<file path="src/rtl/muldiv_unit.sv">
// rtl/muldiv_unit.sv - iterative 32-bit multiply/divide unit with private HI/LO registers
// Shift-add multiply and restoring divide on magnitudes, one bit per RUN cycle, sign fix-up in FIN.
module muldiv_unit (
  input  logic        clk,
  input  logic        rst,
  input  logic        start,
  input  logic [1:0]  op,
  input  logic [31:0] A,
  input  logic [31:0] B,
  input  logic        hi_we,
  input  logic        lo_we,
  output logic        busy,
  output logic        done,
  output logic [31:0] hi,
  output logic [31:0] lo,
  output logic        div_by_zero
);

  typedef enum logic [1:0] {S_IDLE, S_RUN, S_FIN} state_e;

  state_e      state_q, state_d;
  logic [4:0]  count_q, count_d;
  logic [1:0]  op_q, op_d;
  logic        sign_a_q, sign_a_d, sign_b_q, sign_b_d;
  logic [31:0] opnd_q, opnd_d;
  logic [63:0] acc_q, acc_d;
  logic [31:0] rem_q, rem_d;
  logic [31:0] hi_q, hi_d, lo_q, lo_d;
  logic        done_q, done_d, dbz_q, dbz_d;

  logic        a_neg, b_neg;
  logic [31:0] mag_a, mag_b;
  logic [32:0] mul_sum;
  logic [32:0] div_shift;
  logic [33:0] div_diff;
  logic [63:0] prod_res;
  logic [31:0] quo_res, rem_res;

  assign a_neg = op[0] & A[31];
  assign b_neg = op[0] & B[31];
  assign mag_a = a_neg ? (~A + 32'd1) : A;
  assign mag_b = b_neg ? (~B + 32'd1) : B;

  // acc holds {partial product, remaining multiplier} for multiply, {unused, dividend/quotient} for divide
  assign mul_sum   = {1'b0, acc_q[63:32]} + {1'b0, (acc_q[0] ? opnd_q : 32'd0)};
  assign div_shift = {rem_q, acc_q[31]};
  assign div_diff  = {1'b0, div_shift} - {2'b00, opnd_q};

  assign prod_res = (sign_a_q ^ sign_b_q) ? (~acc_q + 64'd1) : acc_q;
  assign quo_res  = (sign_a_q ^ sign_b_q) ? (~acc_q[31:0] + 32'd1) : acc_q[31:0];
  assign rem_res  = sign_a_q ? (~rem_q + 32'd1) : rem_q;

  always_comb begin
    state_d  = state_q;
    count_d  = count_q;
    op_d     = op_q;
    sign_a_d = sign_a_q;
    sign_b_d = sign_b_q;
    opnd_d   = opnd_q;
    acc_d    = acc_q;
    rem_d    = rem_q;
    hi_d     = hi_q;
    lo_d     = lo_q;
    dbz_d    = dbz_q;
    done_d   = 1'b0;
    case (state_q)
      S_IDLE: begin
        if (start) begin
          state_d  = S_RUN;
          op_d     = op;
          sign_a_d = a_neg;
          sign_b_d = b_neg;
          opnd_d   = op[1] ? mag_b : mag_a;
          acc_d    = {32'd0, (op[1] ? mag_a : mag_b)};
          rem_d    = 32'd0;
          count_d  = 5'd0;
          dbz_d    = 1'b0;
        end else begin
          if (hi_we) hi_d = A;
          if (lo_we) lo_d = A;
        end
      end
      S_RUN: begin
        count_d = count_q + 5'd1;
        if (op_q[1]) begin
          rem_d = div_diff[33] ? div_shift[31:0] : div_diff[31:0];
          acc_d = {acc_q[63:32], acc_q[30:0], ~div_diff[33]};
        end else begin
          acc_d = {mul_sum, acc_q[31:1]};
        end
        if (count_q == 5'd31) state_d = S_FIN;
      end
      S_FIN: begin
        state_d = S_IDLE;
        done_d  = 1'b1;
        if (op_q[1]) begin
          if (opnd_q == 32'd0) begin
            dbz_d = 1'b1;
          end else begin
            hi_d = rem_res;
            lo_d = quo_res;
          end
        end else begin
          hi_d = prod_res[63:32];
          lo_d = prod_res[31:0];
        end
      end
      default: state_d = S_IDLE;
    endcase
  end

  always_ff @(posedge clk or posedge rst) begin
    if (rst) begin
      state_q  <= S_IDLE;
      count_q  <= 5'd0;
      op_q     <= 2'd0;
      sign_a_q <= 1'b0;
      sign_b_q <= 1'b0;
      opnd_q   <= 32'd0;
      acc_q    <= 64'd0;
      rem_q    <= 32'd0;
      hi_q     <= 32'd0;
      lo_q     <= 32'd0;
      done_q   <= 1'b0;
      dbz_q    <= 1'b0;
    end else begin
      state_q  <= state_d;
      count_q  <= count_d;
      op_q     <= op_d;
      sign_a_q <= sign_a_d;
      sign_b_q <= sign_b_d;
      opnd_q   <= opnd_d;
      acc_q    <= acc_d;
      rem_q    <= rem_d;
      hi_q     <= hi_d;
      lo_q     <= lo_d;
      done_q   <= done_d;
      dbz_q    <= dbz_d;
    end
  end

  assign busy        = (state_q != S_IDLE);
  assign done        = done_q;
  assign hi          = hi_q;
  assign lo          = lo_q;
  assign div_by_zero = dbz_q;

endmodule

</file>
<file path="config.mk">
export PLATFORM = asap7
export DESIGN_NAME = muldiv_unit
export DESIGN_NICKNAME = d
export VERILOG_FILES = /design/src/rtl/muldiv_unit.sv
export SDC_FILE = /design/constraint.sdc
export NUM_CORES = 1
export LEC_CHECK = 0
export ABC_AREA = 1
export BUFFER_PORTS_ARGS = -buffer_cell BUFx2_ASAP7_75t_R
export CAP_MARGIN = 25
export CORE_ASPECT_RATIO = 0.6
export CORE_MARGIN = 1.5
export CORE_UTILIZATION = 24
export CORNER = BC
export CTS_BUF_LIST = BUFx8_ASAP7_75t_R
export CTS_CLUSTER_DIAMETER = 20
export CTS_CLUSTER_SIZE = 20
export DETAILED_ROUTE_END_ITERATION = 8
export PLACE_DENSITY = 0.51
export SYNTH_ARGS = -nofsm -noshare
export SYNTH_HDL_FRONTEND = slang
export SYNTH_SLANG_ARGS = --single-unit
</file>
<file path="constraint.sdc">
# times in ps, capacitances in fF
create_clock -name clk -period 350 [get_ports clk]
set_input_delay 0 -clock clk [delete_from_list [all_inputs] [get_ports clk]]
set_output_delay 0 -clock clk [all_outputs]
set_load 2 [all_outputs]
</file>
Word level (Yosys, flattened, before mapping)
Index checks and enable logic that the tools add are counted.
Word-level totals
  register bits: 205
  latch bits: 0
  RAM bits: 0
  ROM bits: 0
  output and inout port bits: 67
  word-level logic and storage cells: 91
  memories kept: 0
Operators by class
  add/sub/neg operators: 8
  multipliers: 0
  div/mod/pow operators: 0
  order comparisons: 0
  equality and inequality tests: 13
  shift-type cells: 0
  multiplexer cells: 35
  bitwise gates (word level): 9
  reduce and logical (&&, ||, !) cells: 13
Operators with widths (count)
  32-bit 2-to-1 mux: 18
  64-bit 2-to-1 mux: 3
  32-bit one-hot mux with 2 select lines: 3
  32-bit by 1-bit adder with 32-bit output, second input constant: 4
  32-bit NOT: 4
  64-bit one-hot mux with 2 select lines: 1
  64-bit by 1-bit adder with 64-bit output, second input constant: 1
  64-bit NOT: 1
  33-bit by 32-bit subtractor with 34-bit output: 1
  32-bit by 32-bit adder with 33-bit output: 1
  32-bit logical NOT: 1
  2-bit != test, second input constant: 9
  4-bit AND reduction: 3
  5-bit one-hot mux with 2 select lines: 1
  2-bit AND reduction: 3
  3-bit AND reduction: 2
  2-bit nonzero test: 3
  5-bit by 1-bit adder with 5-bit output, second input constant: 1
  5-bit == test, second input constant: 1
  5-bit 2-to-1 mux: 1
  1-bit 2-to-1 mux: 4
  2-bit 2-to-1 mux: 2
  2-bit one-hot mux with 2 select lines: 1
  3-bit != test, second input constant: 1
  7 further kinds: 8

Logic depth before layout (Yosys ltp)
Gate-level depths: netlist (run 1).
  word-level depth: 6
  gate-level depth with buffers: 14
  depth with buffers taken out: 13

Worst setup path after synthesis (run 1)
No wires, ideal clock.
  path kind: register -> register
  start point: reg rem_q[3]
  end point: reg rem_q[13]
  library setup time: 16.7 ps
  arrival time: 239.7 ps
  setup slack: 93.6 ps
  stages on the path, launching flop included: 13
  buffers on the path: 1
  cell sequence: DFFASRHQNx1 > INVx2 > NOR2x1 > NOR2x1 > NAND2x1 > OAI21x1 > AOI21x1 > OAI21x1 > NAND2x2 > NAND2x2 > BUFx12f > NOR2x1 > OAI22x1
On the way
  cells in the longest elaborated chain, start to end: 4
Ends and longest elaborated chain
  from (decl): line 27  | logic [31:0] rem_q, rem_d;
  from (signal assigned): line 134  | rem_q <= rem_d;
  33-bit by 32-bit subtractor with 34-bit output: line 47  | assign div_diff = {1'b0, div_shift} - {2'b00, opnd_q};
  32-bit 2-to-1 mux: line 86  | rem_d = div_diff[33] ? div_shift[31:0] : div_diff[31:0];
  32-bit 2-to-1 mux: line 85  | if (op_q[1]) begin
  32-bit one-hot mux with 2 select lines: line 66  | case (state_q)
No other way between the ends. The select of a mux whose other input is x is not followed.
A chain may end at the register's enable or synchronous reset.

Worst setup path in the final report (run 1)
  start point: reg opnd_q[0]
  end point: reg lo_q[9] (netlist: lo[9])
On the way
  cells in the longest elaborated chain, start to end: 3
Ends and longest elaborated chain
  from (decl): line 25  | logic [31:0] opnd_q, opnd_d;
  from (signal assigned): line 132  | opnd_q <= opnd_d;
  32-bit logical NOT: line 97  | if (opnd_q == 32'd0) begin
  3-bit != test (no line)
  4-bit AND reduction (no line)
  to (signal assigned): line 136  | lo_q <= lo_d;
  to (decl): line 28  | logic [31:0] hi_q, hi_d, lo_q, lo_d;
No other way between the ends.

==> results.md, run 1 <==
- Max-slew violation count: 0
- # port buffers: 137
- Sw power: 6.06 mW
- Largest family of logic cells by synthesized area: simple AND/OR/NAND/NOR gates
- Leakage dissipation: 213 nW
- Hold wc startpoint: B[28]
- Area Growth Syn to Fin: 13.2%
- Post-route insts no fill: 3,741
- # hold bufs at CTS: 278
- Drt drc: 0
- R2r setup slk: 10 ps
- I/O pin count: 138
- Vias in the first global route: 24,700
- Crit path from: opnd_q[0]
- Crit path kind: reg2reg
- Simple-Gate Fraction of Synth Area: 0.312
- Synth Cell Area: 338 um^2
- Crit share post-route: 0.973
- Die span in x: 51.4 um
- Yosys top cell by area: DFFASRHQNx1
- Count of cell types in the netlist: 57
- Post-synthesis compound-gate area fraction: 0.295
- R2R Path Start: opnd_q[0]
- Worst hold path class: in2reg
- # nets final: 3,545
- Number of buffers created by CTS: 14
- Count leader, synth: INVx1
- Commonest cells post-synth: 397 x INVx1, 358 x NOR2x1, 286 x NAND2x1
- HPWL after DPL: 11,000 um
- Core ar.: 1400 um^2
- Clk slew on worst S/H paths: 24 ps
- Pre-antenna DRT Iters: 6
- Xor and xnor fraction of the mapped netlist area: 0.0674
- Share of cells above drive strength 1: 0.304
- Die area: 1650 um^2
- Synth async-reset ratio: 1.00
- Syn avg cell area: 0.117 um^2
- Reg2reg path depth: 10
- Post-cts repair resize count: 0
- Die outline height: 32.1 um
- H-tree depth: 1
- Placed insts: 3,447
- Switching share of total power: 0.536
- Sink Count: 204
- Number of synthesized register bits: 204
- Post-synthesis sequential area ratio: 0.229
- Clk pwr share: 0.047
- Crit path DAT: 402 ps
- Peak supply drop: 0.00787 V
- Pwr per Cell Area: 29,500 nW/um^2
- Hold Path Cell Cnt: 9
- RSZ-0062 raised after global routing: no
- DRT antenna net count: 0
- Worst Skew: 7.12 ps
- Ys flop type: DFFASRHQNx1
- All-Layer GR Usage: 0.0936
- Standard-cell rows: 107
- Final Power: 11.3 mW
- Clock Latency Late Sink: 67 ps
- Final Hold Viols: 0
- CTS tree: built
- Total Wirelength: 13,400 um
- Final setup viols: 0
- Synth top area share: 0.229
- Yosys warns: 1
- Tmin final: 340 ps
- Starting Density: 0.242
- Gate power share: 0.759
- Pin count of the biggest net entering global routing: 53
- Max Root-Sink Buffers: 3
- Dominant cells by area after synthesis: DFFASRHQNx1 23%, NOR2x1 9.3%, OAI21x1 7.6%, NAND2x1 7.4%, AOI21x1 7.2%
- # fillers: 6,648
- Fraction of the mapped netlist area in adder cells: 0.00332
- Max-cap viol count: 0
- DR WL/cell: 3.59 um
- Gate Count Post-Synth: 2,898
- Worst path required time: 412 ps
- Power share of the sequential group: 0.194
- Worst relative slew slack: 0.0618
- Run status: complete, no violations
- CP Launch Type: flop
- Iter 0 DRT Violations: 637
- Postcts setup bufs: 0
- Via count: 30,300
- Setup TNS: 0 ps
- Fmax: 2.94 GHz
- GR Overflow Total: 0
- N_diodes: 0
- Slew @ Worst Pin: 300 ps
- Number of vias per cell: 8.09
- CP max FO: 19
- Placer Congestion: 0.644
- CP endpoint kind: flop
- Root Buffer: BUFx8
- Internal Power: 5.25 mW
- First-pass GRT wire length: 18,100 um
## power groups by stage
stage | Sequential, mW | Combinational (mW) | Clock (mW)
floorplan | 1.91 | 7.19 | 0
global placement | 2.19 | 8.23 | 0
detailed placement | 2.19 | 8.22 | 0
CTS | 2.16 | 8.45 | 0.533
global route | 2.21 | 8.85 | 0.556
finish | 2.19 | 8.58 | 0.531
## layout make-up
cell class / instances / area [um^2] / area share
clock inverter: 1 / 0.379 / 0.000991
timing repair buffer: 493 / 37.8 / 0.0987
inverter: 417 / 18.7 / 0.0489
clock buffer: 15 / 2.62 / 0.00686
multi-input combinational: 2139 / 229 / 0.599
tap: 268 / 7.81 / 0.0204
sequential: 204 / 77.3 / 0.202
tie: 204 / 8.92 / 0.0233
## sequential cells by signal (all words and copies together), names as in the netlist
name and count:
hi 32, acc_q 64, opnd_q 32, div_by_zero 1
count_q 5, sign_b_q 1, op_q 1, lo 32
state_q 2, sign_a_q 1, rem_q 32, done 1
## cells by family after synthesis
kind of cell / count (synthesis)
adder cells (fa/ha/maj): 8
buffers and inverters: 554
XOR/XNOR: 141
AND/OR/NAND/NOR: 1112
AO/OA/AOI/OAI: 878
flip-flops: 204
other: 1
## placed cells by master (no fill, tap or decap), drive strengths merged, types with 51 or more instances in the layout
cell	count
AOI21	210
OAI21	221
NOR2	375
AND4	51
AO21	209
NAND2	298
TIEHI	204
AND2	204
AND3	90
INV	417
OA21	103
BUF	508
DFFASRHQN	204
XOR2	104
## routing by layer
| metal | routed length (um) | GRT usage |
|---|---|---|
| M5 | 219 | 0.00996 |
| M6 | 21 | 0 |
| M4 | 3010 | 0.0855 |
| M3 | 4490 | 0.126 |
| M7 | 0 | 0 |
| M2 | 5680 | 0.249 |
## path summary, 6_finish.rpt
| path | endpoint |
|---|---|
| max | lo[9] |
| min | opnd_q[28] |
| max reg2reg | lo[9] |
| min reg2reg | lo[24] |
| max in group asynchronous | hi[11] |
| min in group asynchronous | count_q[1] |
## metrics by stage
| stage | instance area (um^2) | utilization | hold slack [ps] | worst slack (ps) |
|---|---|---|---|---|
| floorplan | 347 | - | 3.59 | 93.6 |
| finish | 383 | 0.274 | 11.0 | 9.51 |
| CTS | 383 | 0.274 | 0.0977 | 20.2 |
| detailed placement | 359 | 0.257 | 16.9 | 33.9 |
| global placement | 359 | 0.257 | 18.5 | 33.3 |
| global route | 383 | 0.274 | 6.04 | 4.23 |
## worst max-delay path, stage by stage, from the launching register on
cell         delay, ps
DFFASRHQNx1         60
INVx1               32
OR4x1               37
OR4x1               28
NOR3x1              13
AOI21x1             22
NAND3x2             40
INVx1               30
BUFx3               28
AO21x1              19
BUFx2               13
Note: power is estimated with default switching activity, not from simulation.
==> inputs of run 2 (changes only) <==
--- a/config.mk
+++ b/config.mk
@@ -5,7 +5,6 @@
 export SDC_FILE = /design/constraint.sdc
 export NUM_CORES = 1
 export LEC_CHECK = 0
-export ABC_AREA = 1
 export BUFFER_PORTS_ARGS = -buffer_cell BUFx2_ASAP7_75t_R
 export CAP_MARGIN = 25
 export CORE_ASPECT_RATIO = 0.6
@@ -16,7 +15,7 @@
 export CTS_CLUSTER_DIAMETER = 20
 export CTS_CLUSTER_SIZE = 20
 export DETAILED_ROUTE_END_ITERATION = 8
-export PLACE_DENSITY = 0.51
+export PLACE_DENSITY = 0.46
 export SYNTH_ARGS = -nofsm -noshare
 export SYNTH_HDL_FRONTEND = slang
 export SYNTH_SLANG_ARGS = --single-unit
==> constraint.sdc (replaced) <==
# times in ps, capacitances in fF
create_clock -name clk -period 295 [get_ports clk]
set_input_delay 0 -clock clk [delete_from_list [all_inputs] [get_ports clk]]
set_output_delay 0 -clock clk [all_outputs]
set_load 2 [all_outputs]
==> run 2 against run 1 <==
Against the previous run: the run now ends with setup timing unresolved; synthesized area is 12% lower; clock power rose by 18%; via count is 5.7% lower; combinational power up 18%; worst hold slack got worse by 8.7 ps; maximum frequency rose by 5.9%; critical endpoint is now acc_q[62]; flip-flop and latch count is the same.
==> results.md, run 2 <==
- CP Launch Type: flop (unchanged)
- Post-route insts no fill: 3,545 (was 3,741)
- Crit path kind: reg2reg (unchanged)
- H-tree depth: 1 (unchanged)
- Wl on M2: 5610 um (was 5680 um)
- Final setup viols: 89 (was 0)
- Max-cap viol count: 0 (unchanged)
- Standard-cell rows: 100 (was 107)
- GR Overflow Total: 0 (unchanged)
- Critical path, cell by cell: BUFx6f, BUFx12f, BUFx6f, OR4x1, OA21x2, OA211x2, OR4x1, AO21x2, OA21x2, OAI21x1, AO32x1, XNOR2x2, OAI22x1 (was INVx1, OR4x1, OR4x1, NOR3x1, AOI21x1, NAND3x2, INVx1, BUFx3, AO21x1, BUFx2)
- Drt drc: 0 (unchanged)
- Clock Latency Late Sink: 68 ps (was 67 ps)
- Place WS: -30.4 ps (was 33.9 ps)
- RSZ-0062 raised after global routing: yes (was no)
- # port buffers: 137 (unchanged)
- Worst hold path class: in2reg (unchanged)
- Total Wirelength: 11,700 um (was 13,400 um)
- Die span in x: 48.6 um (was 51.4 um)
- Via count: 28,500 (was 30,300)
- DRT antenna net count: 0 (unchanged)
- Commonest cells post-synth: 227 x XNOR2x2, 225 x AO21x1, 206 x BUFx2 (was 397 x INVx1, 358 x NOR2x1, 286 x NAND2x1)
- Synth Cell Area: 299 um^2 (was 338 um^2)
- DR WL/cell: 3.31 um (was 3.59 um)
- Dominant cells by area after synthesis: DFFASRHQNx1 26%, XNOR2x2 12%, AO21x1 6.6%, BUFx2 5.0%, OA211x2 4.8% (was DFFASRHQNx1 23%, NOR2x1 9.3%, OAI21x1 7.6%, NAND2x1 7.4%, AOI21x1 7.2%)
- Tmin final: 322 ps (was 340 ps)
- Final WS setup: -26.6 ps (was 9.51 ps)
- Slew @ Worst Pin: 215 ps (was 300 ps)
- Pwr per Cell Area: 33,400 nW/um^2 (was 29,500 nW/um^2)
- Slowest CP cell: DFFASRHQNx1 (unchanged)
- Die outline height: 30.3 um (was 32.1 um)
- Run status: complete, but fails checks (was complete, no violations)
- Share of cells above drive strength 1: 0.522 (was 0.304)
- HPWL after DPL: 9170 um (was 11,000 um)
- Sink Count: 204 (unchanged)
- Core ar.: 1230 um^2 (was 1400 um^2)
- CP endpoint kind: flop (unchanged)
- Max Root-Sink Buffers: 3 (unchanged)
- Failing checks: setup timing
- Synth top area share: 0.259 (was 0.229)
- All-Layer GR Usage: 0.0906 (was 0.0936)
- Root Buffer: BUFx8 (unchanged)
- M4 routed WL: 1620 um (was 3010 um)
- Number of vias per cell: 8.05 (was 8.09)
- Yosys warns: 1 (unchanged)
- Number of buffers created by CTS: 14 (unchanged)
- Most frequent cells in the layout: 459 x BUFx3, 351 x BUFx2, 227 x XNOR2x2 (was 415 x BUFx2, 395 x INVx1, 357 x NOR2x1)
- Area Growth Syn to Fin: 28.8% (was 13.2%)
- Pre-antenna DRT Iters: 4 (was 6)
- Setup TNS: -1083 ps (was 0 ps)
- Peak supply drop: 0.00730 V (was 0.00787 V)
- CP max FO: 5 (was 19)
- Placer Congestion: 0.611 (was 0.644)
- Vias in the first global route: 23,300 (was 24,700)
- Die area: 1470 um^2 (was 1650 um^2)
- Number of synthesized register bits: 204 (unchanged)
- Hold Slack: 2.33 ps (was 11.0 ps)
- Starting Density: 0.243 (was 0.242)
- Max incr delay on CP: 44 ps (was 60 ps)
- Gate Count Post-Synth: 2,393 (was 2,898)
- Pin count of the biggest net entering global routing: 89 (was 53)
- Most flops, register: acc_q (unchanged)
- Max FFs per register: 64 (unchanged)
- Post-synthesis sequential area ratio: 0.259 (was 0.229)
- Crit share post-route: 1.09 (was 0.973)
- Count of cell types in the netlist: 40 (was 57)
- Crit path DAT: 372 ps (was 402 ps)
- Clk slew on worst S/H paths: 22 ps (was 24 ps)
- First-pass GRT wire length: 16,100 um (was 18,100 um)
- # nets final: 3,366 (was 3,545)
- Iter 0 DRT Violations: 621 (was 637)
- Fmax: 3.11 GHz (was 2.94 GHz)
- I/O pin count: 138 (unchanged)
- Worst Skew: 7.00 ps (was 7.12 ps)
- Worst relative slew slack: 0.327 (was 0.0618)
- Ys flop type: DFFASRHQNx1 (unchanged)
- Placed insts: 3,253 (was 3,447)
- Leakage dissipation: 257 nW (was 213 nW)
- Synth async-reset ratio: 1.00 (unchanged)
- M3 WL post-DR: 4310 um (was 4490 um)
- Count leader, synth: XNOR2x2 (was INVx1)
- CTS tree: built (unchanged)
- Final Hold Viols: 0 (unchanged)
- Worst path required time: 346 ps (was 412 ps)
- Syn avg cell area: 0.125 um^2 (was 0.117 um^2)
- Yosys top cell by area: DFFASRHQNx1 (unchanged)
- Max-slew violation count: 0 (unchanged)
- N_diodes: 0 (unchanged)
- Commonest non-fill, non-tap cell in the layout: BUFx3 (was BUFx2)
run 2: cell count changes in the layout (fill, tap and decap cells not counted), moves of 125 or more:
cell     delta
INVx1     -207
NOR2x1    -283
AOI21x1   -156
BUFx3     +393
OAI21x1   -180
NAND2x1   -125
XNOR2x2   +199
run 2: critical path: cells and delay by family, from the launching register on:
kind	cells	cell delay (ps)
AOI/OAI and AO/OA	7	132
and+or+nand+nor	2	53
buffers and inverters	3	46
DFF	1	44
xor gates and xnor gates	1	26
run 2: logic make-up after synthesis:
logic type,after synthesis,synth area share
and+or+nand+nor,752,0.232
AOI/OAI and AO/OA,725,0.267
buffers and inverters,401,0.0789
xor gates and xnor gates,273,0.147
DFF,204,0.259
adders and majority gates,37,0.0165
other,1,0.000146
run 2: power by group:
group / leakage [nW] / switching (mW) / total, mW / internal, mW
clock: 2.49 / 0.390 / 0.629 / 0.240
sequential: 23.6 / 0.435 / 2.12 / 1.68
combinational: 231 / 4.68 / 10.1 / 5.45
total: 257 / 5.50 / 12.9 / 7.38
run 2: cell type report:
class                   count  area, um^2
multi-input cells        1789         202
clock buffers              15        2.62
repair buffers            887        77.7
inverters                 194        8.63
tie cells                 204        8.92
well taps                 251        7.32
clock inverters             1       0.379
fillers                  5994         844
flip-flops and latches    204        77.3
run 2: final timing paths:
check / start / to / slack [ps] / cells after the start
max: acc_q[0] / acc_q[62] / -27 / 13
min: A[7] / lo[7] / 2 / 6
max reg2reg: acc_q[0] / acc_q[62] / -27 / 13
min reg2reg: lo[29] / lo[29] / 40 / 1
max in group asynchronous: rst / rem_q[28] / 204 / 8
min in group asynchronous: rst / lo[9] / 6 / 7
run 2: metrics by stage:
stage | util | total power [mW] | cell area, um^2
3_3_place_gp | 0.289 | 11.7 | 355
4_1_cts | 0.309 | 12.6 | 380
2_1_floorplan | - | 9.22 | 309
5_1_grt | 0.313 | 13.2 | 385
3_5_place_dp | 0.289 | 11.6 | 355
6_report | 0.313 | 12.9 | 385
run 2: routing by layer:
metal / track usage / share of wire / up-vias
M3: 0.137 / 0.37 / 2075
M4: 0.0385 / 0.14 / 148
M6: 0 / 0.000085 / 0
M2: 0.264 / 0.48 / 16300
M7: 0 / 0 / -
M5: 0.0102 / 0.017 / 2
M1: - / - / 9967
run 2: what timing repair did:
action | in CTS | in global routing
pin swaps | 94 | 85
resized for setup | 75 | 50
setup buffers | 25 | 30
setup endpoints to repair | 71 | 103
gates cloned | 6 | 6
hold buffers | 213 | 0
endpoints found under the hold margin | 268 | 0
==> inputs of run 3 (changes only) <==
--- a/config.mk
+++ b/config.mk
@@ -9,13 +9,14 @@
 export CAP_MARGIN = 25
 export CORE_ASPECT_RATIO = 0.6
 export CORE_MARGIN = 1.5
-export CORE_UTILIZATION = 24
+export CORE_UTILIZATION = 45
 export CORNER = BC
 export CTS_BUF_LIST = BUFx8_ASAP7_75t_R
 export CTS_CLUSTER_DIAMETER = 20
 export CTS_CLUSTER_SIZE = 20
 export DETAILED_ROUTE_END_ITERATION = 8
-export PLACE_DENSITY = 0.46
+export PLACE_DENSITY = 0.7
+export SLEW_MARGIN = 20
 export SYNTH_ARGS = -nofsm -noshare
 export SYNTH_HDL_FRONTEND = slang
 export SYNTH_SLANG_ARGS = --single-unit
==> run 3 against run 2 <==
Against the previous run: the run still ends with setup timing unresolved; cell count is 4.0% lower; register-to-register slack hardly changed; total power is 2.2% lower; die area is 43% lower; maximum frequency is 0.13% higher; routed wire length is 14% lower; worst hold slack better by 0.88 ps.
==> results.md, run 3 (synthesized netlist as in run 2, its figures left out) <==
- Die area: 833 um^2 (was 1470 um^2)
- Crit path DAT: 371 ps (was 372 ps)
- Worst path bufs/invs: 1 (was 3)
- Die span in x: 36.3 um (was 48.6 um)
- Total Wirelength: 10,100 um (was 11,700 um)
- CP max FO: 7 (was 5)
- Commonest non-fill, non-tap cell in the layout: BUFx3 (unchanged)
- Most flops, register: acc_q (unchanged)
- Slowest CP cell: DFFASRHQNx1 (unchanged)
- Worst relative slew slack: 0.469 (was 0.327)
- DRT antenna net count: 0 (unchanged)
- Fmax: 3.11 GHz (about the same)
- Iter 0 DRT Violations: 857 (was 621)
- Pin count of the biggest net entering global routing: 89 (unchanged)
- Wl on M2: 3340 um (was 5610 um)
- # nets final: 3,293 (was 3,366)
- Vias in the first global route: 24,100 (was 23,300)
- Pwr per Cell Area: 33,500 nW/um^2 (was 33,400 nW/um^2)
- Die outline height: 23.0 um (was 30.3 um)
- Clk slew on worst S/H paths: 19 ps (was 22 ps)
- CTS tree: built (unchanged)
- Most frequent cells in the layout: 405 x BUFx3, 322 x BUFx2, 227 x XNOR2x2 (was 459 x BUFx3, 351 x BUFx2, 227 x XNOR2x2)
- Crit share post-route: 1.09 (about the same)
- Hold Slack: 3.21 ps (was 2.33 ps)
- Placer Congestion: 0.653 (was 0.611)
- Core ar.: 655 um^2 (was 1230 um^2)
- Run status: complete, but fails checks (unchanged)
- Clock Latency Late Sink: 67 ps (was 68 ps)
- Worst Skew: 6.82 ps (was 7.00 ps)
- Root Buffer: BUFx8 (unchanged)
- CP endpoint kind: flop (unchanged)
- R2r setup slk: -26 ps (was -27 ps)
- Final setup viols: 76 (was 89)
- Final WS setup: -26.2 ps (was -26.6 ps)
- HPWL after DPL: 7750 um (was 9170 um)
- Place WS: -27.1 ps (was -30.4 ps)
- Standard-cell rows: 73 (was 100)
- # port buffers: 137 (unchanged)
- Tmin final: 321 ps (was 322 ps)
- DR WL/cell: 2.95 um (was 3.31 um)
- Area Growth Syn to Fin: 25.9% (was 28.8%)
- Max incr delay on CP: 53 ps (was 44 ps)
- Final Hold Viols: 0 (unchanged)
- Max FFs per register: 64 (unchanged)
- Crit path kind: reg2reg (unchanged)
- Critical path, cell by cell: BUFx6f, OR2x2, OA33x2, OA211x2, OR4x1, AO21x2, OA21x2, OAI21x1, AO32x1, XNOR2x2, OAI22x1 (was BUFx6f, BUFx12f, BUFx6f, OR4x1, OA21x2, OA211x2, OR4x1, AO21x2, OA21x2, OAI21x1, AO32x1, XNOR2x2, OAI22x1)
- Max-slew violation count: 0 (unchanged)
- Slew @ Worst Pin: 170 ps (was 215 ps)
- Finished Core Util: 0.575 (was 0.313)
- Number of vias per cell: 8.34 (was 8.05)
- Share of cells above drive strength 1: 0.506 (was 0.522)
- Sink Count: 204 (unchanged)
- Leakage dissipation: 253 nW (was 257 nW)
- RSZ-0062 raised after global routing: yes (unchanged)
- Worst hold path class: in2reg (unchanged)
- Max Root-Sink Buffers: 3 (unchanged)
- Number of buffers created by CTS: 14 (unchanged)
- Max-cap viol count: 0 (unchanged)
- M4 routed WL: 2260 um (was 1620 um)
- H-tree depth: 1 (unchanged)
- Worst path required time: 345 ps (was 346 ps)
- N_diodes: 0 (unchanged)
- GR Overflow Total: 0 (unchanged)
- Via count: 28,400 (was 28,500)
- Failing checks: setup timing (unchanged)
- Peak supply drop: 0.00926 V (was 0.00730 V)
- M3 WL post-DR: 4150 um (was 4310 um)
- All-Layer GR Usage: 0.139 (was 0.0906)
- Pre-antenna DRT Iters: 6 (was 4)
- CP Launch Type: flop (unchanged)
- Starting Density: 0.457 (was 0.243)
- Drt drc: 0 (unchanged)
- I/O pin count: 138 (unchanged)
- First-pass GRT wire length: 14,500 um (was 16,100 um)
- Delay-heaviest family, CP: compound AO/OA/AOI/OAI gates (unchanged)
[run 3: path summary, 6_finish.rpt]
check | startpoint | depth (start not counted) | endpoint
worst min-delay path | A[27] | 5 | hi[27]
worst min register to register | lo[13] | 1 | lo[13]
min in group asynchronous | rst | 7 | lo[16]
worst max-delay path | acc_q[0] | 11 | acc_q[62]
worst max register to register | acc_q[0] | 11 | acc_q[62]
max in group asynchronous | rst | 9 | acc_q[26]
[run 3: metal layers]
layer	up-vias	share of wire	track usage
M1	9819	-	-
M2	15200	0.33	0.349
M4	276	0.22	0.0743
M3	3074	0.41	0.237
M5	24	0.022	0.0187
M6	0	0.0086	0.0103
M7	-	0	0
[run 3: worst register-to-register path: stages (launching register included)]
cell and delay, ps:
DFFASRHQNx1 53, BUFx6f 23, OR2x2 24, OA33x2 31
OA211x2 31, OR4x1 27, AO21x2 25, OA21x2 24
OAI21x1 15, AO32x1 21, XNOR2x2 26, OAI22x1 10
[run 3: timing repair]
action | 4_1_cts | 5_1_grt
hold buffers | 188 | 0
gates cloned | 3 | 4
resized for setup | 61 | 44
pin swaps | 68 | 58
setup buffers | 37 | 17
setup endpoints to repair | 70 | 93
endpoints found under the hold margin | 192 | 0
[run 3: area by class of cell]
class | count | area (um^2)
tie cells | 204 | 8.92
clock inverters | 1 | 0.379
fillers | 3166 | 278
flip-flops and latches | 204 | 77.3
repair buffers | 815 | 72.5
inverters | 194 | 8.69
multi-input cells | 1788 | 201
clock buffers | 15 | 2.62
well taps | 183 | 5.34
[run 3: report_power, final]
part           internal, mW  total (mW)  switching [mW]
logic                  5.33        9.85            4.51
registers              1.68        2.14           0.453
clock network         0.239       0.614           0.374
total                  7.25        12.6            5.34
[run 3: through the flow]
stage                     TNS [ps]  cell area, um^2  power [mW]  cells
after global placement       -1060              349        11.2   3138
after global routing         -1145              376        12.9   3404
final                         -937              376        12.6   3404
after floorplan               -126              309        9.22   2596
after CTS                     -457              372        12.3   3382
after detailed placement     -1116              349        11.3   3138
